==> config.mk <==
export PLATFORM = ihp-sg13g2
export DESIGN_NAME = washing_machine_timer
export DESIGN_NICKNAME = d
export VERILOG_FILES = /design/src/rtl/washing_machine_timer_pkg.sv /design/src/rtl/wm_tick_gen.sv /design/src/rtl/washing_machine_timer.sv
export SDC_FILE = /design/constraint.sdc
export NUM_CORES = 1
export LEC_CHECK = 0
export BUFFER_PORTS_ARGS = -buffer_cell sg13g2_buf_2
export CORE_MARGIN = 25
export CORE_UTILIZATION = 45
export CTS_CLUSTER_SIZE = 4
export DETAILED_ROUTE_END_ITERATION = 8
export GPL_ROUTABILITY_DRIVEN = 0
export PLACE_DENSITY = 0.66
export SKIP_LAST_GASP = 1
export SLEW_MARGIN = 30
export SYNTH_ARGS = -nofsm -noshare
export SYNTH_HDL_FRONTEND = slang
export SYNTH_SLANG_ARGS = --single-unit
==> constraint.sdc <==
create_clock -name clk -period 5.45 [get_ports clk]
set_input_delay 1.3625 -clock clk [delete_from_list [all_inputs] [get_ports clk]]
set_output_delay 1.3625 -clock clk [all_outputs]
set_load 0.01 [all_outputs]
==> src/rtl/washing_machine_timer_pkg.sv <==
// -----------------------------------------------------------------------------
// wm_pkg
// Shared definitions for the washing machine phase timer.
//   - Phase index constants in phase-vector order:
//     {drain, spin, rinse, wash_high, wash_low, soak_high, soak_low}
//   - NUM_PHASES : width of the phase vector
//   - phase_bit(): one-hot vector for a phase index
//   - dur_of()   : duration in ticks of a one-hot phase vector (0 becomes 1)
//   - max_int()  : helper for the static counter-width check
// -----------------------------------------------------------------------------
package wm_pkg;

    localparam int NUM_PHASES   = 7;

    localparam int PH_SOAK_LOW  = 0;
    localparam int PH_SOAK_HIGH = 1;
    localparam int PH_WASH_LOW  = 2;
    localparam int PH_WASH_HIGH = 3;
    localparam int PH_RINSE     = 4;
    localparam int PH_SPIN      = 5;
    localparam int PH_DRAIN     = 6;

    function automatic logic [NUM_PHASES-1:0] phase_bit(input int idx);
        return NUM_PHASES'(1) << idx;
    endfunction

    // Non one-hot vectors map to 1; callers only use the result while
    // exactly one phase is active.
    function automatic int dur_of(
        input logic [NUM_PHASES-1:0] p,
        input int soak_low_t,
        input int soak_high_t,
        input int wash_low_t,
        input int wash_high_t,
        input int rinse_t,
        input int spin_t,
        input int drain_t
    );
        int d;
        d = 1;
        if      (p == phase_bit(PH_SOAK_LOW))  d = soak_low_t;
        else if (p == phase_bit(PH_SOAK_HIGH)) d = soak_high_t;
        else if (p == phase_bit(PH_WASH_LOW))  d = wash_low_t;
        else if (p == phase_bit(PH_WASH_HIGH)) d = wash_high_t;
        else if (p == phase_bit(PH_RINSE))     d = rinse_t;
        else if (p == phase_bit(PH_SPIN))      d = spin_t;
        else if (p == phase_bit(PH_DRAIN))     d = drain_t;
        return (d < 1) ? 1 : d;
    endfunction

    function automatic int max_int(input int a, input int b);
        return (a > b) ? a : b;
    endfunction

endpackage

==> src/rtl/wm_tick_gen.sv <==
// -----------------------------------------------------------------------------
// wm_tick_gen
// Prescaler producing a one-cycle tick every TICK_DIV enabled clk cycles.
//   clk  in  : system clock, rising edge
//   rst  in  : asynchronous, active-high reset
//   clr  in  : synchronous clear of the prescaler (highest priority)
//   en   in  : advance the prescaler this cycle
//   tick out : prescaler is at its terminal count (decoded from the register)
// -----------------------------------------------------------------------------
module wm_tick_gen #(
    parameter int TICK_DIV = 1000
) (
    input  logic clk,
    input  logic rst,
    input  logic clr,
    input  logic en,
    output logic tick
);

    // A zero-width register is illegal, so TICK_DIV = 1 keeps one bit that
    // never leaves 0 and the tick decode is then permanently true.
    localparam int PRE_W = (TICK_DIV > 1) ? $clog2(TICK_DIV) : 1;

    if (TICK_DIV < 1) begin : g_bad_tick_div
        $error("wm_tick_gen: TICK_DIV must be at least 1");
    end

    logic [PRE_W-1:0] r_pre;

    assign tick = (r_pre == PRE_W'(TICK_DIV - 1));

    // NOTE: sequential state uses non-blocking assignments so every register
    // samples pre-edge values regardless of always-block evaluation order.
    always_ff @(posedge clk or posedge rst) begin
        if (rst) begin
            r_pre <= '0;
        end else if (clr) begin
            r_pre <= '0;
        end else if (en) begin
            r_pre <= tick ? '0 : r_pre + 1'b1;
        end
    end

endmodule

==> src/rtl/washing_machine_timer.sv <==
// -----------------------------------------------------------------------------
// washing_machine_timer
// Times the controller's active phase and raises the matching done flag when
// the phase's programmed duration (in ticks of TICK_DIV clk cycles) elapses.
//   clk, rst            in  : clock (rising edge), async active-high reset
//   idle .. drain       in  : one-hot phase outputs of the controller
//   pause               in  : freeze timing while high
//   timer_<phase>       out : level done flag, held until the phase changes
//   phase_err           out : more than one phase input was high last edge
//   elapsed [CNT_W]     out : ticks elapsed in the current phase (saturates)
// All outputs come straight from registers.
// -----------------------------------------------------------------------------
module washing_machine_timer
    import wm_pkg::*;
#(
    parameter int TICK_DIV    = 1000,
    parameter int CNT_W       = 16,
    parameter int SOAK_LOW_T  = 10,
    parameter int SOAK_HIGH_T = 20,
    parameter int WASH_LOW_T  = 15,
    parameter int WASH_HIGH_T = 30,
    parameter int RINSE_T     = 10,
    parameter int SPIN_T      = 8,
    parameter int DRAIN_T     = 5
) (
    input  logic             clk,
    input  logic             rst,
    input  logic             idle,
    input  logic             soak_low,
    input  logic             soak_high,
    input  logic             wash_low,
    input  logic             wash_high,
    input  logic             rinse,
    input  logic             spin,
    input  logic             drain,
    input  logic             pause,
    output logic             timer_soak_low,
    output logic             timer_soak_high,
    output logic             timer_wash_low,
    output logic             timer_wash_high,
    output logic             timer_rinse,
    output logic             timer_spin,
    output logic             timer_drain,
    output logic             phase_err,
    output logic [CNT_W-1:0] elapsed
);

    localparam int MAX_DUR =
        max_int(max_int(max_int(SOAK_LOW_T, SOAK_HIGH_T), max_int(WASH_LOW_T, WASH_HIGH_T)),
                max_int(max_int(RINSE_T, SPIN_T), max_int(DRAIN_T, 1)));

    // The counter saturates at the phase duration, so it only needs to hold
    // the longest one; it can never wrap.
    if (CNT_W < 1 || CNT_W > 31 || MAX_DUR >= (1 << CNT_W)) begin : g_bad_cnt_w
        $error("washing_machine_timer: CNT_W too narrow for the longest duration");
    end

    logic [NUM_PHASES-1:0] w_p;
    logic [NUM_PHASES-1:0] r_prev_p;
    logic [NUM_PHASES-1:0] r_done;
    logic [CNT_W-1:0]      r_cnt;
    logic [CNT_W-1:0]      w_dur;
    logic                  r_phase_err;
    logic                  w_entry;
    logic                  w_one_hot;
    logic                  w_multi;
    logic                  w_timing;
    logic                  w_tick;
    logic                  w_unused_idle;

    // idle carries no information beyond "no phase bit set".
    assign w_unused_idle = idle;

    assign w_p       = {drain, spin, rinse, wash_high, wash_low, soak_high, soak_low};
    assign w_entry   = (w_p != r_prev_p);
    assign w_one_hot = ($countones(w_p) == 1);
    assign w_multi   = ($countones(w_p) > 1);
    assign w_dur     = CNT_W'(dur_of(w_p, SOAK_LOW_T, SOAK_HIGH_T, WASH_LOW_T,
                                     WASH_HIGH_T, RINSE_T, SPIN_T, DRAIN_T));
    // Timing runs only in a stable single phase that has not finished yet.
    assign w_timing  = w_one_hot && (r_done == '0) && !w_entry;

    wm_tick_gen #(
        .TICK_DIV (TICK_DIV)
    ) u_tick_gen (
        .clk  (clk),
        .rst  (rst),
        .clr  (w_entry),
        .en   (w_timing && !pause),
        .tick (w_tick)
    );

    // NOTE: only control/status registers exist here; there is no memory
    // array, so every register gets the asynchronous reset.
    always_ff @(posedge clk or posedge rst) begin
        if (rst) begin
            r_prev_p    <= '0;
            r_cnt       <= '0;
            r_done      <= '0;
            r_phase_err <= 1'b0;
        end else begin
            // The error flag tracks the sampled vector on every edge,
            // independent of entry edges.
            r_phase_err <= w_multi;
            if (w_entry) begin
                // A phase change beats a simultaneous tick.
                r_prev_p <= w_p;
                r_cnt    <= '0;
                r_done   <= '0;
            end else if (!w_one_hot) begin
                r_cnt    <= '0;
                r_done   <= '0;
            end else if (w_timing && !pause && w_tick) begin
                r_cnt <= r_cnt + 1'b1;
                if (r_cnt == w_dur - 1'b1) begin
                    r_done <= w_p;
                end
            end
        end
    end

    assign timer_soak_low  = r_done[PH_SOAK_LOW];
    assign timer_soak_high = r_done[PH_SOAK_HIGH];
    assign timer_wash_low  = r_done[PH_WASH_LOW];
    assign timer_wash_high = r_done[PH_WASH_HIGH];
    assign timer_rinse     = r_done[PH_RINSE];
    assign timer_spin      = r_done[PH_SPIN];
    assign timer_drain     = r_done[PH_DRAIN];
    assign phase_err       = r_phase_err;
    assign elapsed         = r_cnt;

endmodule

# --- After elaboration in Yosys (flattened, before gate mapping) ---
# Index checks and enable logic that the tools add are counted.
op_classes:
  addsub: 9
  n_reduce_logical: 9
  muxes: 18
  eq_ne: 13
  n_shift: 0
  magnitude_cmp: 2
  n_mul: 0
  bitwise: 0
  n_div: 0
op_table:
  columns: ["operator", "count"]
  rows:
  - ["2-to-1 mux 16 bit", 4]
  - ["== test 32 x 2 -> 1 bit, second input constant", 1]
  - ["< comparator 32 x 2 -> 1 bit, second input constant", 1]
  - ["2-to-1 mux 10 bit", 3]
  - ["2-to-1 mux 7 bit", 4]
  - ["2-to-1 mux 5 bit", 4]
  - ["adder 16 x 1 -> 16 bit, second input constant", 1]
  - ["== test 16 bit", 1]
  - ["subtractor 16 x 1 -> 16 bit, second input constant", 1]
  - ["adder 10 x 1 -> 10 bit, second input constant", 1]
  - ["== test 10 bit, second input constant", 1]
  - ["2-to-1 mux 4 bit", 2]
  - ["== test 7 x 1 -> 1 bit, second input constant", 1]
  - ["== test 7 x 2 -> 1 bit, second input constant", 1]
  - ["== test 7 x 3 -> 1 bit, second input constant", 1]
  - ["== test 7 x 4 -> 1 bit, second input constant", 1]
  - ["== test 7 x 5 -> 1 bit, second input constant", 1]
  - ["== test 7 x 6 -> 1 bit, second input constant", 1]
  - ["== test 7 bit, second input constant", 1]
  - ["zero test 7 bit", 1]
  - ["!= test 7 bit", 1]
  - ["adder 1 x 1 -> 2 bit", 3]
  - ["!= test 3 x 2 -> 1 bit, second input constant", 2]
  - ["adder 3 x 3 -> 4 bit", 1]
  - ["other kinds (8)", 12]
totals:
  latchBits: 0
  romBits: 0
  in_bits: 11
  ff_bits: 41
  memories: 0
  output_inout_bits: 24
  wordCells: 56
  ram_bits: 0

# --- Logic depth before layout (Yosys ltp) ---
# Gate-level depths: netlist (run 1).
depth:
  word_depth: 16
  mapped_depth: 11
  depth_no_buf: 9

# --- Hierarchy ---
# A second synthesis (run 1) with hierarchy kept.
hier_totals:
  hier_cells: 291
  hier_area_um2: 4543.2
modules_own_cells:
  columns: ["mod", "area_per_inst_um2", "seq_area_each_um2", "cells_each", "n_inst"]
  rows:
  - ["washing_machine_timer", 3592.4, 1518.7, 233, 1]
  - ["wm_tick_gen", 950.7, 489.9, 58, 1]

# --- Least setup slack after synthesis (run 1) ---
# OpenSTA, ideal clock, no wires.
synth_timing:
  kind: "input-to-reg"
  from: "input port wash_high"
  to: "register r_done[1]"
  setup_slack_ns: 2.580
  required_time_ns: 5.324
  arrival_ns: 2.744
  path_stages: 10
  path_buffers: 1
  setup_time_ns: 0.126
  cell_sequence: "buf_2 nor3_1 nand3_1 o21ai_1 a21o_1 nand3_1 nor4_1 nor2b_1 nand3_1 a21oi_1"
synth_between:
  elab_chain_len: 14
  word_cells_on_any_way: 33
  cone_classes: "add/sub: 4; order compare: 1; eq/ne: 12; mux: 10; reduce/logical: 6"
synth_lines:
  columns: ["element", "line", "source"]
  rows:
  - ["start: declaration", "washing_machine_timer.sv:32", "input logic wash_high,"]
  - ["== test 7 bit", "washing_machine_timer_pkg.sv:47", "else if (p == phase_bit(PH_DRAIN)) d = drain_t;"]
  - ["2-to-1 mux 3 bit", "washing_machine_timer_pkg.sv:47", null]
  - ["2-to-1 mux 4 bit", "washing_machine_timer_pkg.sv:46", "else if (p == phase_bit(PH_SPIN)) d = spin_t;"]
  - ["2-to-1 mux 4 bit", "washing_machine_timer_pkg.sv:45", "else if (p == phase_bit(PH_RINSE)) d = rinse_t;"]
  - ["2-to-1 mux 5 bit", "washing_machine_timer_pkg.sv:44", "else if (p == phase_bit(PH_WASH_HIGH)) d = wash_high_t;"]
  - ["2-to-1 mux 5 bit", "washing_machine_timer_pkg.sv:43", "else if (p == phase_bit(PH_WASH_LOW)) d = wash_low_t;"]
  - ["2-to-1 mux 5 bit", "washing_machine_timer_pkg.sv:42", "else if (p == phase_bit(PH_SOAK_HIGH)) d = soak_high_t;"]
  - ["2-to-1 mux 5 bit", "washing_machine_timer_pkg.sv:41", "if (p == phase_bit(PH_SOAK_LOW)) d = soak_low_t;"]
  - ["< comparator 32 x 2 -> 1 bit", "washing_machine_timer_pkg.sv:48", "return (d < 1) ? 1 : d;"]
  - ["2-to-1 mux 16 bit", "washing_machine_timer_pkg.sv:48", null]
  - ["subtractor 16 x 1 -> 16 bit", "washing_machine_timer.sv:115", "if (r_cnt == w_dur - 1'b1) begin"]
  - ["== test 16 bit", "washing_machine_timer.sv:115", null]
  - ["!= test 3 x 2 -> 1 bit (no source line)", null, null]
  - ["AND reduction 2 bit (no source line)", null, null]
  - ["end signal: assignment", "washing_machine_timer.sv:116", "r_done <= w_p;"]
  - ["end: declaration", "washing_machine_timer.sv:60", "logic [NUM_PHASES-1:0] r_done;"]
# Parallel ways exist; a longest one is shown, timed or not.
# A chain may end at the register's enable or synchronous reset.

# --- Worst setup path after layout (run 1) ---
layout_timing:
  from: "input port wash_high"
  to: "register r_done[3]"
# The elaborated chain is that of the path after synthesis.

==> flow_metrics.py, run 1 <==
metrics = {
    "outcome": {
        "run_status": "completed",
    },
    "yosys": {
        "synth_nets": 280,
        "yosys.area_share.simple_pct": 25.0,
        "yosysTopAreaCellShare_pct": 47.9,
        "ys_warn_count": 1,
        "synth_most_common_cell": "dfrbpq_1",
        "netlist_area_um2": 4190,
        "ys_top_cells_by_area": "dfrbpq_1 (48%), nor2_1 (6.6%), xnor2_1 (6.6%), xor2_1 (4.2%), a21oi_1 (4.1%)",
        "ys.flop_type": "dfrbpq_1",
        "synth_commonest_cells": "dfrbpq_1 (41), nor2_1 (38), a21oi_1 (19), xnor2_1 (19), inv_1 (18)",
        "synth_area_per_cell_um2": 15.6,
        "synthXorXnorAreaFrac_pct": 10.7,
        "yosysSeqAreaShare_pct": 47.9,
        "synth_cell_types": 29,
        "syn_inst": 269,
        "muxShareOfSynthArea_pct": 1.30,
        "yosys.area.top_type": "dfrbpq_1",
        "synth_comb_area_leader": "simple AND/OR/NAND/NOR gates",
        "synth-compound-area-share_pct": 9.51,
        "synth-seq-cells": 41,
    },
    "critical_path": {
        "cp-start-kind": "input port",
        "critical_path_class": "in2reg",
        "worstPathArrival_ns": 3.14,
        "critPathMaxFanout": 6,
        "cp.required_ns": 5.56,
        "crit_path_end_kind": "flop",
    },
    "clocking": {
        "cts_tree": "built",
        "cts.hold.buffers_added": 0,
        "cts.htree.levels": 3,
        "clock_sinks": 41,
        "cts_setup_buffers": 0,
        "cts_resized": 0,
        "root_buffer": "buf_4",
        "path_clk_slew_ns": 0.05,
        "cts_buffer_depth": 2,
        "clk_latency_ns": 0.23,
        "cts_buffers": 9,
    },
    "timing": {
        "finalCritPeriodShare_pct": 55.5,
        "drv_fanout": 0,
        "max_clock_freq_mhz": 330,
        "skew_ns": 0.00889,
        "tns_ns": 0,
        "tightest_slew_ns": 0.369,
        "rsz0062_at_grt": "false",
        "setup_violations": 0,
        "drv_slew": 0,
        "max_slew_margin_pct": 85.3,
        "hold_viol": 0,
        "post-route-min-period_ns": 3.03,
    },
    "route": {
        "wl_metal2_um": 4040,
        "first_iter_violations": 111,
        "wl_metal4_um": 157,
        "drc": 0,
        "wirelength_um": 7330,
        "ant_nets": 0,
        "detail_route.vias_per_cell": 5.91,
        "wl_metal3_um": 3130,
        "wire_per_inst_um": 23.0,
        "dr_total_vias": 1880,
        "drtPass1Iterations": 4,
    },
    "place": {
        "place_hpwl_um": 5710,
        "numPortBuffers": 33,
    },
    "job": {
        "cap_violations": 0,
    },
    "global_routing": {
        "track_usage_pct": 4.99,
        "overflow": 0,
        "antenna_found_initial": 0,
        "grt_pass1_wl_um": 12100,
        "grt_pass1_vias": 1959,
        "grt_max_degree": 9,
    },
    "power_and_ir_drop": {
        "p_per_area_nw_per_um2": 123,
        "leakage_nw": 292,
        "vdd_drop_max_mv": 1.96,
        "fin_total_pwr_mw": 0.574,
    },
    "floorplanning": {
        "io_pins": 35,
        "fp.dieW_um": 147,
        "die_height_um": 147,
        "start_util_pct": 46.2,
        "rows": 25,
        "core_area_um2": 9070,
        "nWellTaps": 0,
        "die_area_um2": 21500,
    },
    "final_layout": {
        "n_antenna_cell": 0,
        "syn_to_final_growth_pct": 11.1,
        "drive_above_1_share_pct": 14.2,
        "layout.nets": 324,
    },
    "worst_hold_path": {
        "hold_class": "reg2reg",
    },
}
[where the power goes]
group | internal, mW | switching, mW | total (mW)
Combinational | 0.0127 | 0.0196 | 0.0323
Sequential | 0.406 | 0.000641 | 0.407
Clock | 0.0645 | 0.0701 | 0.135
Total | 0.483 | 0.0903 | 0.574
[state kept, by name, indices dropped and copies added (netlist names)]
register and flops:
elapsed 16, phase_err 1, r_done 7, r_prev_p 7, u_tick_gen.r_pre 10
[metal layers]
metal   GRT usage [%]  share of wire [%]  vias to the layer above
Metal4          0.107                2.1                        0
Metal1              -                  -                     1031
Metal3           7.56                 43                       31
Metal5              0                  0                        -
Metal2           12.9                 55                      818
[cell usage in the layout (no fill, tap or decap), drive strengths merged, types with 2 or more instances in the layout]
| cell type | netlist | layout |
|---|---|---|
| a21o | 2 | 2 |
| nand2b | 4 | 4 |
| or2 | 4 | 4 |
| nor4 | 8 | 8 |
| nand3 | 11 | 11 |
| nor3 | 8 | 8 |
| dfrbpq | 41 | 41 |
| nand2 | 14 | 14 |
| a221oi | 2 | 2 |
| o21ai | 13 | 13 |
| nor2 | 39 | 39 |
| nor2b | 5 | 5 |
| mux2 | 3 | 3 |
| a22oi | 5 | 5 |
| or3 | 2 | 2 |
| a21oi | 19 | 19 |
| buf | 18 | 60 |
| nand4 | 9 | 9 |
| xor2 | 12 | 12 |
| and2 | 8 | 8 |
| xnor2 | 19 | 19 |
| inv | 18 | 25 |
| and4 | 3 | 3 |
[worst max-delay path: stages]
cell and delay (ns):
buf_2 0.08, buf_1 0.14, xnor2_1 0.12, xnor2_1 0.16, mux2_1 0.27, xnor2_1 0.15
a21oi_1 0.10, nor4_1 0.24, nor2b_1 0.29, nand3_1 0.14, a21oi_1 0.09
[through the flow]
stage	setup slack [ns]	instance area (µm²)	hold WS [ns]	utilization, %	std cells
4_1_cts	2.44	4660	0.306	51.4	318
3_3_place_gp	2.18	4490	0.288	49.5	302
2_1_floorplan	2.58	4190	0.281	-	269
3_5_place_dp	2.19	4490	0.292	49.5	302
5_1_grt	2.24	4660	0.324	51.4	318
6_report	2.42	4660	0.300	51.4	318
[logic make-up (layout without fill, tap and decap cells)]
family                 count (synthesis)  after routing
buffers and inverters                 36             85
AO/OA/AOI/OAI                         41             41
multiplexers                           3              3
AND/OR/NAND/NOR                      117            117
flip-flops                            41             41
XOR/XNOR                              31             31
[area by class of cell]
| type | count | area, µm² |
|---|---|---|
| Timing Repair Buffer | 51 | 430 |
| Multi-Input combinational cell | 192 | 1950 |
| Fill cell | 525 | 4410 |
| Clock buffer | 9 | 131 |
| Inverter | 18 | 98.0 |
| Sequential cell | 41 | 2010 |
| Clock inverter | 7 | 38.1 |
[worst paths after layout]
path,endpoint,from,cells after the start,slack (ns)
worst min-delay path,r_done[2],r_done[2],2,0.30
worst max-delay path,r_done[3],wash_high,11,2.42
max in group asynchronous,r_prev_p[0],rst,5,3.28
worst max register to register,elapsed[15],u_tick_gen.r_pre[0],9,3.50
min in group asynchronous,elapsed[12],rst,2,1.45
worst min register to register,r_done[2],r_done[2],2,0.30
Note: power is estimated with default switching activity, not from simulation.
==> run 2: changes to the inputs <==
--- a/config.mk
+++ b/config.mk
@@ -11,7 +11,7 @@
 export CTS_CLUSTER_SIZE = 4
 export DETAILED_ROUTE_END_ITERATION = 8
 export GPL_ROUTABILITY_DRIVEN = 0
-export PLACE_DENSITY = 0.66
+export PLACE_DENSITY = 0.69
 export SKIP_LAST_GASP = 1
 export SLEW_MARGIN = 30
 export SYNTH_ARGS = -nofsm -noshare
==> constraint.sdc (replaced) <==
create_clock -name clk -period 2.53 [get_ports clk]
set_input_delay 0.6325 -clock clk [delete_from_list [all_inputs] [get_ports clk]]
set_output_delay 0.6325 -clock clk [all_outputs]
set_load 0.01 [all_outputs]
==> run 2 against run 1 <==
  * Sequential cell count stayed put
  * Clock-buffer cell count stayed put
  * Largest cell class unchanged
  * Largest power group unchanged
  * Via count is 2.3% higher
  * Sequential share of layout area is 0.40 points lower
  * Design area is 0.93% higher
  * Global-route usage is 0.13 points higher
  * Register-to-register slack worse by 2.9 ns
  * Critical path type unchanged
  * First-iteration DRC count is 2.7% higher
  * Wire length is 2.4% higher
==> flow_metrics.py, run 2 (same netlist as run 1, synthesis figures left out) <==
metrics = {
    "critical_path": {
        "crit_path_end_kind": "flop",
        "crit_start": "soak_low",
        "r2r_setup_slack_ns": 0.57,
        "cp-start-kind": "input port",
        "critical_path_class": "in2reg",
        "endpoint": "r_done[5]",
        "rr_startpoint": "u_tick_gen.r_pre[0]",
        "r2r-end": "elapsed[15]",
        "cp.required_ns": 2.63,
        "r2r_cells": 9,
        "critPathMaxFanout": 6,
        "worstPathArrival_ns": 2.24,
    },
    "job": {
        "cap_violations": 0,
    },
    "clocking": {
        "cts_tree": "built",
        "cts.htree.levels": 3,
        "cts_buffer_depth": 2,
        "cts.hold.buffers_added": 0,
        "clock_sinks": 41,
        "clk_latency_ns": 0.23,
        "cts_buffers": 9,
        "path_clk_slew_ns": 0.04,
        "root_buffer": "buf_4",
        "cts_setup_buffers": 0,
        "cts_resized": 0,
    },
    "route": {
        "wirelength_um": 7510,
        "wire_per_inst_um": 23.2,
        "detail_route.vias_per_cell": 5.94,
        "drtPass1Iterations": 4,
        "dr_total_vias": 1923,
        "ant_nets": 0,
        "drc": 0,
        "first_iter_violations": 114,
    },
    "timing": {
        "max_slew_margin_pct": 88.9,
        "post-route-min-period_ns": 2.14,
        "finalCritPeriodShare_pct": 84.6,
        "drv_fanout": 0,
        "max_clock_freq_mhz": 467,
        "fin_ws_ns": 0.391,
        "hold_viol": 0,
        "rsz0062_at_grt": "false",
        "tightest_slew_ns": 0.279,
        "tns_ns": 0,
        "skew_ns": 0.00828,
        "drv_slew": 0,
        "setup_violations": 0,
    },
    "floorplanning": {
        "rows": 25,
        "io_pins": 35,
        "fp.dieW_um": 147,
        "start_util_pct": 46.2,
        "nWellTaps": 0,
        "die_height_um": 147,
        "die_area_um2": 21500,
        "core_area_um2": 9070,
    },
    "place": {
        "place_hpwl_um": 5730,
        "numPortBuffers": 33,
        "post_dp_cell_area_um2": 4530,
        "pre_cts_slack_ns": 0.159,
    },
    "final_layout": {
        "layout.nets": 330,
        "final_cell_mix": "dfrbpq_1 (41), nor2_1 (38), buf_2 (33)",
        "multi_input_area_um2": 1950,
        "nFillCells": 545,
        "ff_latch_area_um2": 2010,
        "largest_reg_flops": 16,
        "n_antenna_cell": 0,
        "layout.cells.most_common": "dfrbpq_1",
        "fin_area_um2": 4700,
        "syn_to_final_growth_pct": 12.1,
        "drive_above_1_share_pct": 13.9,
    },
    "worst_hold_path": {
        "hold_class": "reg2reg",
    },
    "global_routing": {
        "grt_pass1_wl_um": 12400,
        "track_usage_pct": 5.12,
        "grt_max_degree": 9,
        "overflow": 0,
        "grt_pass1_vias": 2023,
        "antenna_found_initial": 0,
    },
    "power_and_ir_drop": {
        "p_per_area_nw_per_um2": 264,
        "leakage_nw": 287,
        "vdd_drop_max_mv": 1.25,
    },
    "outcome": {
        "run_status": "completed",
    },
}
[run 2: cell count changes in the layout (fill, tap and decap cells not counted)]
cell / delta
buf_1: +6
[run 2: final cells by class]
cell class	instances	area share (%)
flip-flops and latches	41	42.7
multi-input cells	192	41.6
repair buffers	57	10.1
clock buffers	9	2.78
inverters	18	2.08
clock inverters	7	0.810
[run 2: layer usage]
layer | wire length, µm | global-route usage (%)
Metal4 | 100 | 0
Metal5 | 0 | 0
Metal3 | 3100 | 7.55
Metal2 | 4310 | 13.7
[run 2: critical path: stages]
cell and delay (ns):
buf_2 0.09, xnor2_1 0.11, xnor2_1 0.14, mux2_1 0.26, xnor2_1 0.15, a21oi_1 0.10
nor4_1 0.25, nor2b_1 0.28, nand3_1 0.14, a21oi_1 0.09
[run 2: per-stage QoR]
stage	utilization [%]	power, mW	hold WS, ns	instances
floorplan	-	0.939	0.281	269
global placement	50.0	0.957	0.288	308
detailed placement	50.0	0.958	0.303	308
CTS	51.8	1.25	0.316	324
global route	51.8	1.29	0.337	324
finish	51.8	1.24	0.313	324
[run 2: worst min path at each step]
stage	from	endpoint	slack, ns	cells after the start
after floorplan	u_tick_gen.r_pre[9]	u_tick_gen.r_pre[9]	0.28	2
after global placement	r_done[2]	r_done[2]	0.29	2
after detailed placement	u_tick_gen.r_pre[9]	u_tick_gen.r_pre[9]	0.30	2
after CTS	u_tick_gen.r_pre[9]	u_tick_gen.r_pre[9]	0.32	2
after global routing	r_done[4]	r_done[4]	0.34	2
final	r_done[3]	r_done[3]	0.31	2
[run 2: power breakdown]
group          internal, mW  switching, mW
clock                 0.139          0.156
combinational        0.0285         0.0427
sequential            0.874        0.00131
==> run 3: changes to the inputs <==
==> constraint.sdc (replaced) <==
create_clock -name clk -period 1.86 [get_ports clk]
set_input_delay 0.465 -clock clk [delete_from_list [all_inputs] [get_ports clk]]
set_output_delay 0.465 -clock clk [all_outputs]
set_load 0.01 [all_outputs]
==> run 3 against run 2 <==
  * Hold slack got worse by 0.0046 ns
  * Critical path depth rose by 2
  * Sequential share of layout area down 2.6 points
  * Largest power group unchanged
  * Clock skew fell by 0.0012 ns
  * Clock power increased by 36%
  * Via count is 5.9% higher
==> flow_metrics.py, run 3 (same netlist as run 1, synthesis figures left out) <==
metrics = {
    "power_and_ir_drop": {
        "p_per_area_nw_per_um2": 342,
        "leakage_nw": 268,
        "fin_total_pwr_mw": 1.71,
        "vdd_drop_max_mv": 2.91,
    },
    "final_layout": {
        "layoutNonFillerInstCount": 358,
        "layout.nets": 364,
        "fin_util_pct": 55.1,
        "syn_to_final_growth_pct": 19.2,
        "largest_reg_flops": 16,
        "n_antenna_cell": 0,
        "final_cell_mix": "buf_1 (50), dfrbpq_1 (41), buf_2 (40)",
        "layout.cells.most_common": "buf_1",
        "drive_above_1_share_pct": 15.9,
    },
    "timing": {
        "rsz0062_at_grt": "false",
        "post-route-min-period_ns": 1.73,
        "max_slew_margin_pct": 91.6,
        "finalCritPeriodShare_pct": 92.9,
        "hold_viol": 0,
        "max_clock_freq_mhz": 579,
        "drv_fanout": 0,
        "tightest_slew_ns": 0.212,
        "setup_violations": 0,
        "skew_ns": 0.00707,
        "drv_slew": 0,
    },
    "clocking": {
        "cts.hold.buffers_added": 0,
        "cts_tree": "built",
        "cts_buffers": 9,
        "root_buffer": "buf_4",
        "path_clk_slew_ns": 0.05,
        "clock_sinks": 41,
        "cts_setup_buffers": 0,
        "cts.htree.levels": 3,
        "cts_buffer_depth": 2,
        "clk_latency_ns": 0.23,
    },
    "route": {
        "dr_total_vias": 2037,
        "wl_metal4_um": 252,
        "drtPass1Iterations": 4,
        "drc": 0,
        "wire_per_inst_um": 21.9,
        "wl_metal2_um": 4370,
        "first_iter_violations": 160,
        "wirelength_um": 7830,
        "detail_route.vias_per_cell": 5.69,
        "wl_metal3_um": 3210,
        "ant_nets": 0,
    },
    "global_routing": {
        "overflow": 0,
        "grt_pass1_vias": 2089,
        "antenna_found_initial": 0,
        "grt_pass1_wl_um": 12800,
        "track_usage_pct": 5.33,
        "grt_max_degree": 9,
    },
    "critical_path": {
        "cp.required_ns": 1.98,
        "r2r_cells": 9,
        "cp-start-kind": "input port",
        "worstPathArrival_ns": 1.84,
        "crit_path_end_kind": "flop",
        "rr_startpoint": "u_tick_gen.r_pre[0]",
        "r2r-end": "elapsed[15]",
        "critical_path_class": "in2reg",
        "r2r_setup_slack_ns": 0.16,
        "critPathMaxFanout": 6,
    },
    "outcome": {
        "run_status": "completed",
    },
    "place": {
        "place_hpwl_um": 6240,
        "numPortBuffers": 33,
        "place_inst": 342,
    },
    "worst_hold_path": {
        "hold_start": "r_done[3]",
        "hold_path_depth": 2,
        "min_to": "r_done[3]",
        "hold_class": "reg2reg",
    },
    "floorplanning": {
        "io_pins": 35,
        "rows": 25,
        "die_area_um2": 21500,
        "die_height_um": 147,
        "start_util_pct": 46.2,
        "fp.dieW_um": 147,
        "nWellTaps": 0,
        "core_area_um2": 9070,
    },
    "job": {
        "cap_violations": 0,
    },
}
[run 3: cell types whose count changed in the layout (fill, tap and decap cells not counted), sizes merged]
cell	change
buf	+34
[run 3: metal layers]
layer,track usage (%),share of wire [%]
Metal5,0,0
Metal4,0.170,3.2
Metal3,7.64,41
Metal2,14.3,56
[run 3: final cells by class]
class / count / area, µm²
clock buffers: 9 / 131
clock inverters: 7 / 38.1
multi-input cells: 192 / 1980
repair buffers: 91 / 749
flip-flops and latches: 41 / 2010
inverters: 18 / 98.0
fillers: 541 / 4070
[run 3: how the worst max path moves through the flow]
| stage | start | end | slack (ns) | depth (start not counted) |
|---|---|---|---|---|
| 5_1_grt | wash_high | elapsed[10] | 0.007 | 12 |
| 3_3_place_gp | wash_high | r_done[6] | -0.07 | 12 |
| 6_report | wash_high | r_done[6] | 0.13 | 12 |
| 2_1_floorplan | rinse | r_done[6] | 0.004 | 11 |
| 3_5_place_dp | wash_high | elapsed[10] | -0.09 | 12 |
| 4_1_cts | soak_high | r_done[4] | 0.15 | 12 |
[run 3: worst max-delay path: stages]
cell,delay (ns)
buf_2,0.09
xnor2_1,0.10
xnor2_1,0.13
buf_1,0.11
mux2_1,0.22
buf_1,0.09
nand2_1,0.03
nand4_1,0.17
and2_1,0.12
a21oi_1,0.09
mux2_1,0.17
nor2b_1,0.07
[run 3: repair_timing]
action / CTS / global route
gates resized for setup: 0 / 1
endpoints found under the hold margin: 0 / 0
endpoints found under the setup margin: 0 / 1
[run 3: report_power, final]
group,internal [mW],switching [mW]
sequential,1.19,0.00205
clock,0.189,0.212
combinational,0.0518,0.0646
[run 3: metrics by stage]
step	TNS [ns]	area [µm²]	hold slack, ns	worst slack [ns]
after floorplan	0	4230	0.281	0.00380
after global placement	-0.922	4830	0.293	-0.0687
after detailed placement	-1.24	4830	0.294	-0.0880
after CTS	0	5000	0.312	0.153
after global routing	0	5000	0.331	0.00684
final	0	5000	0.308	0.132
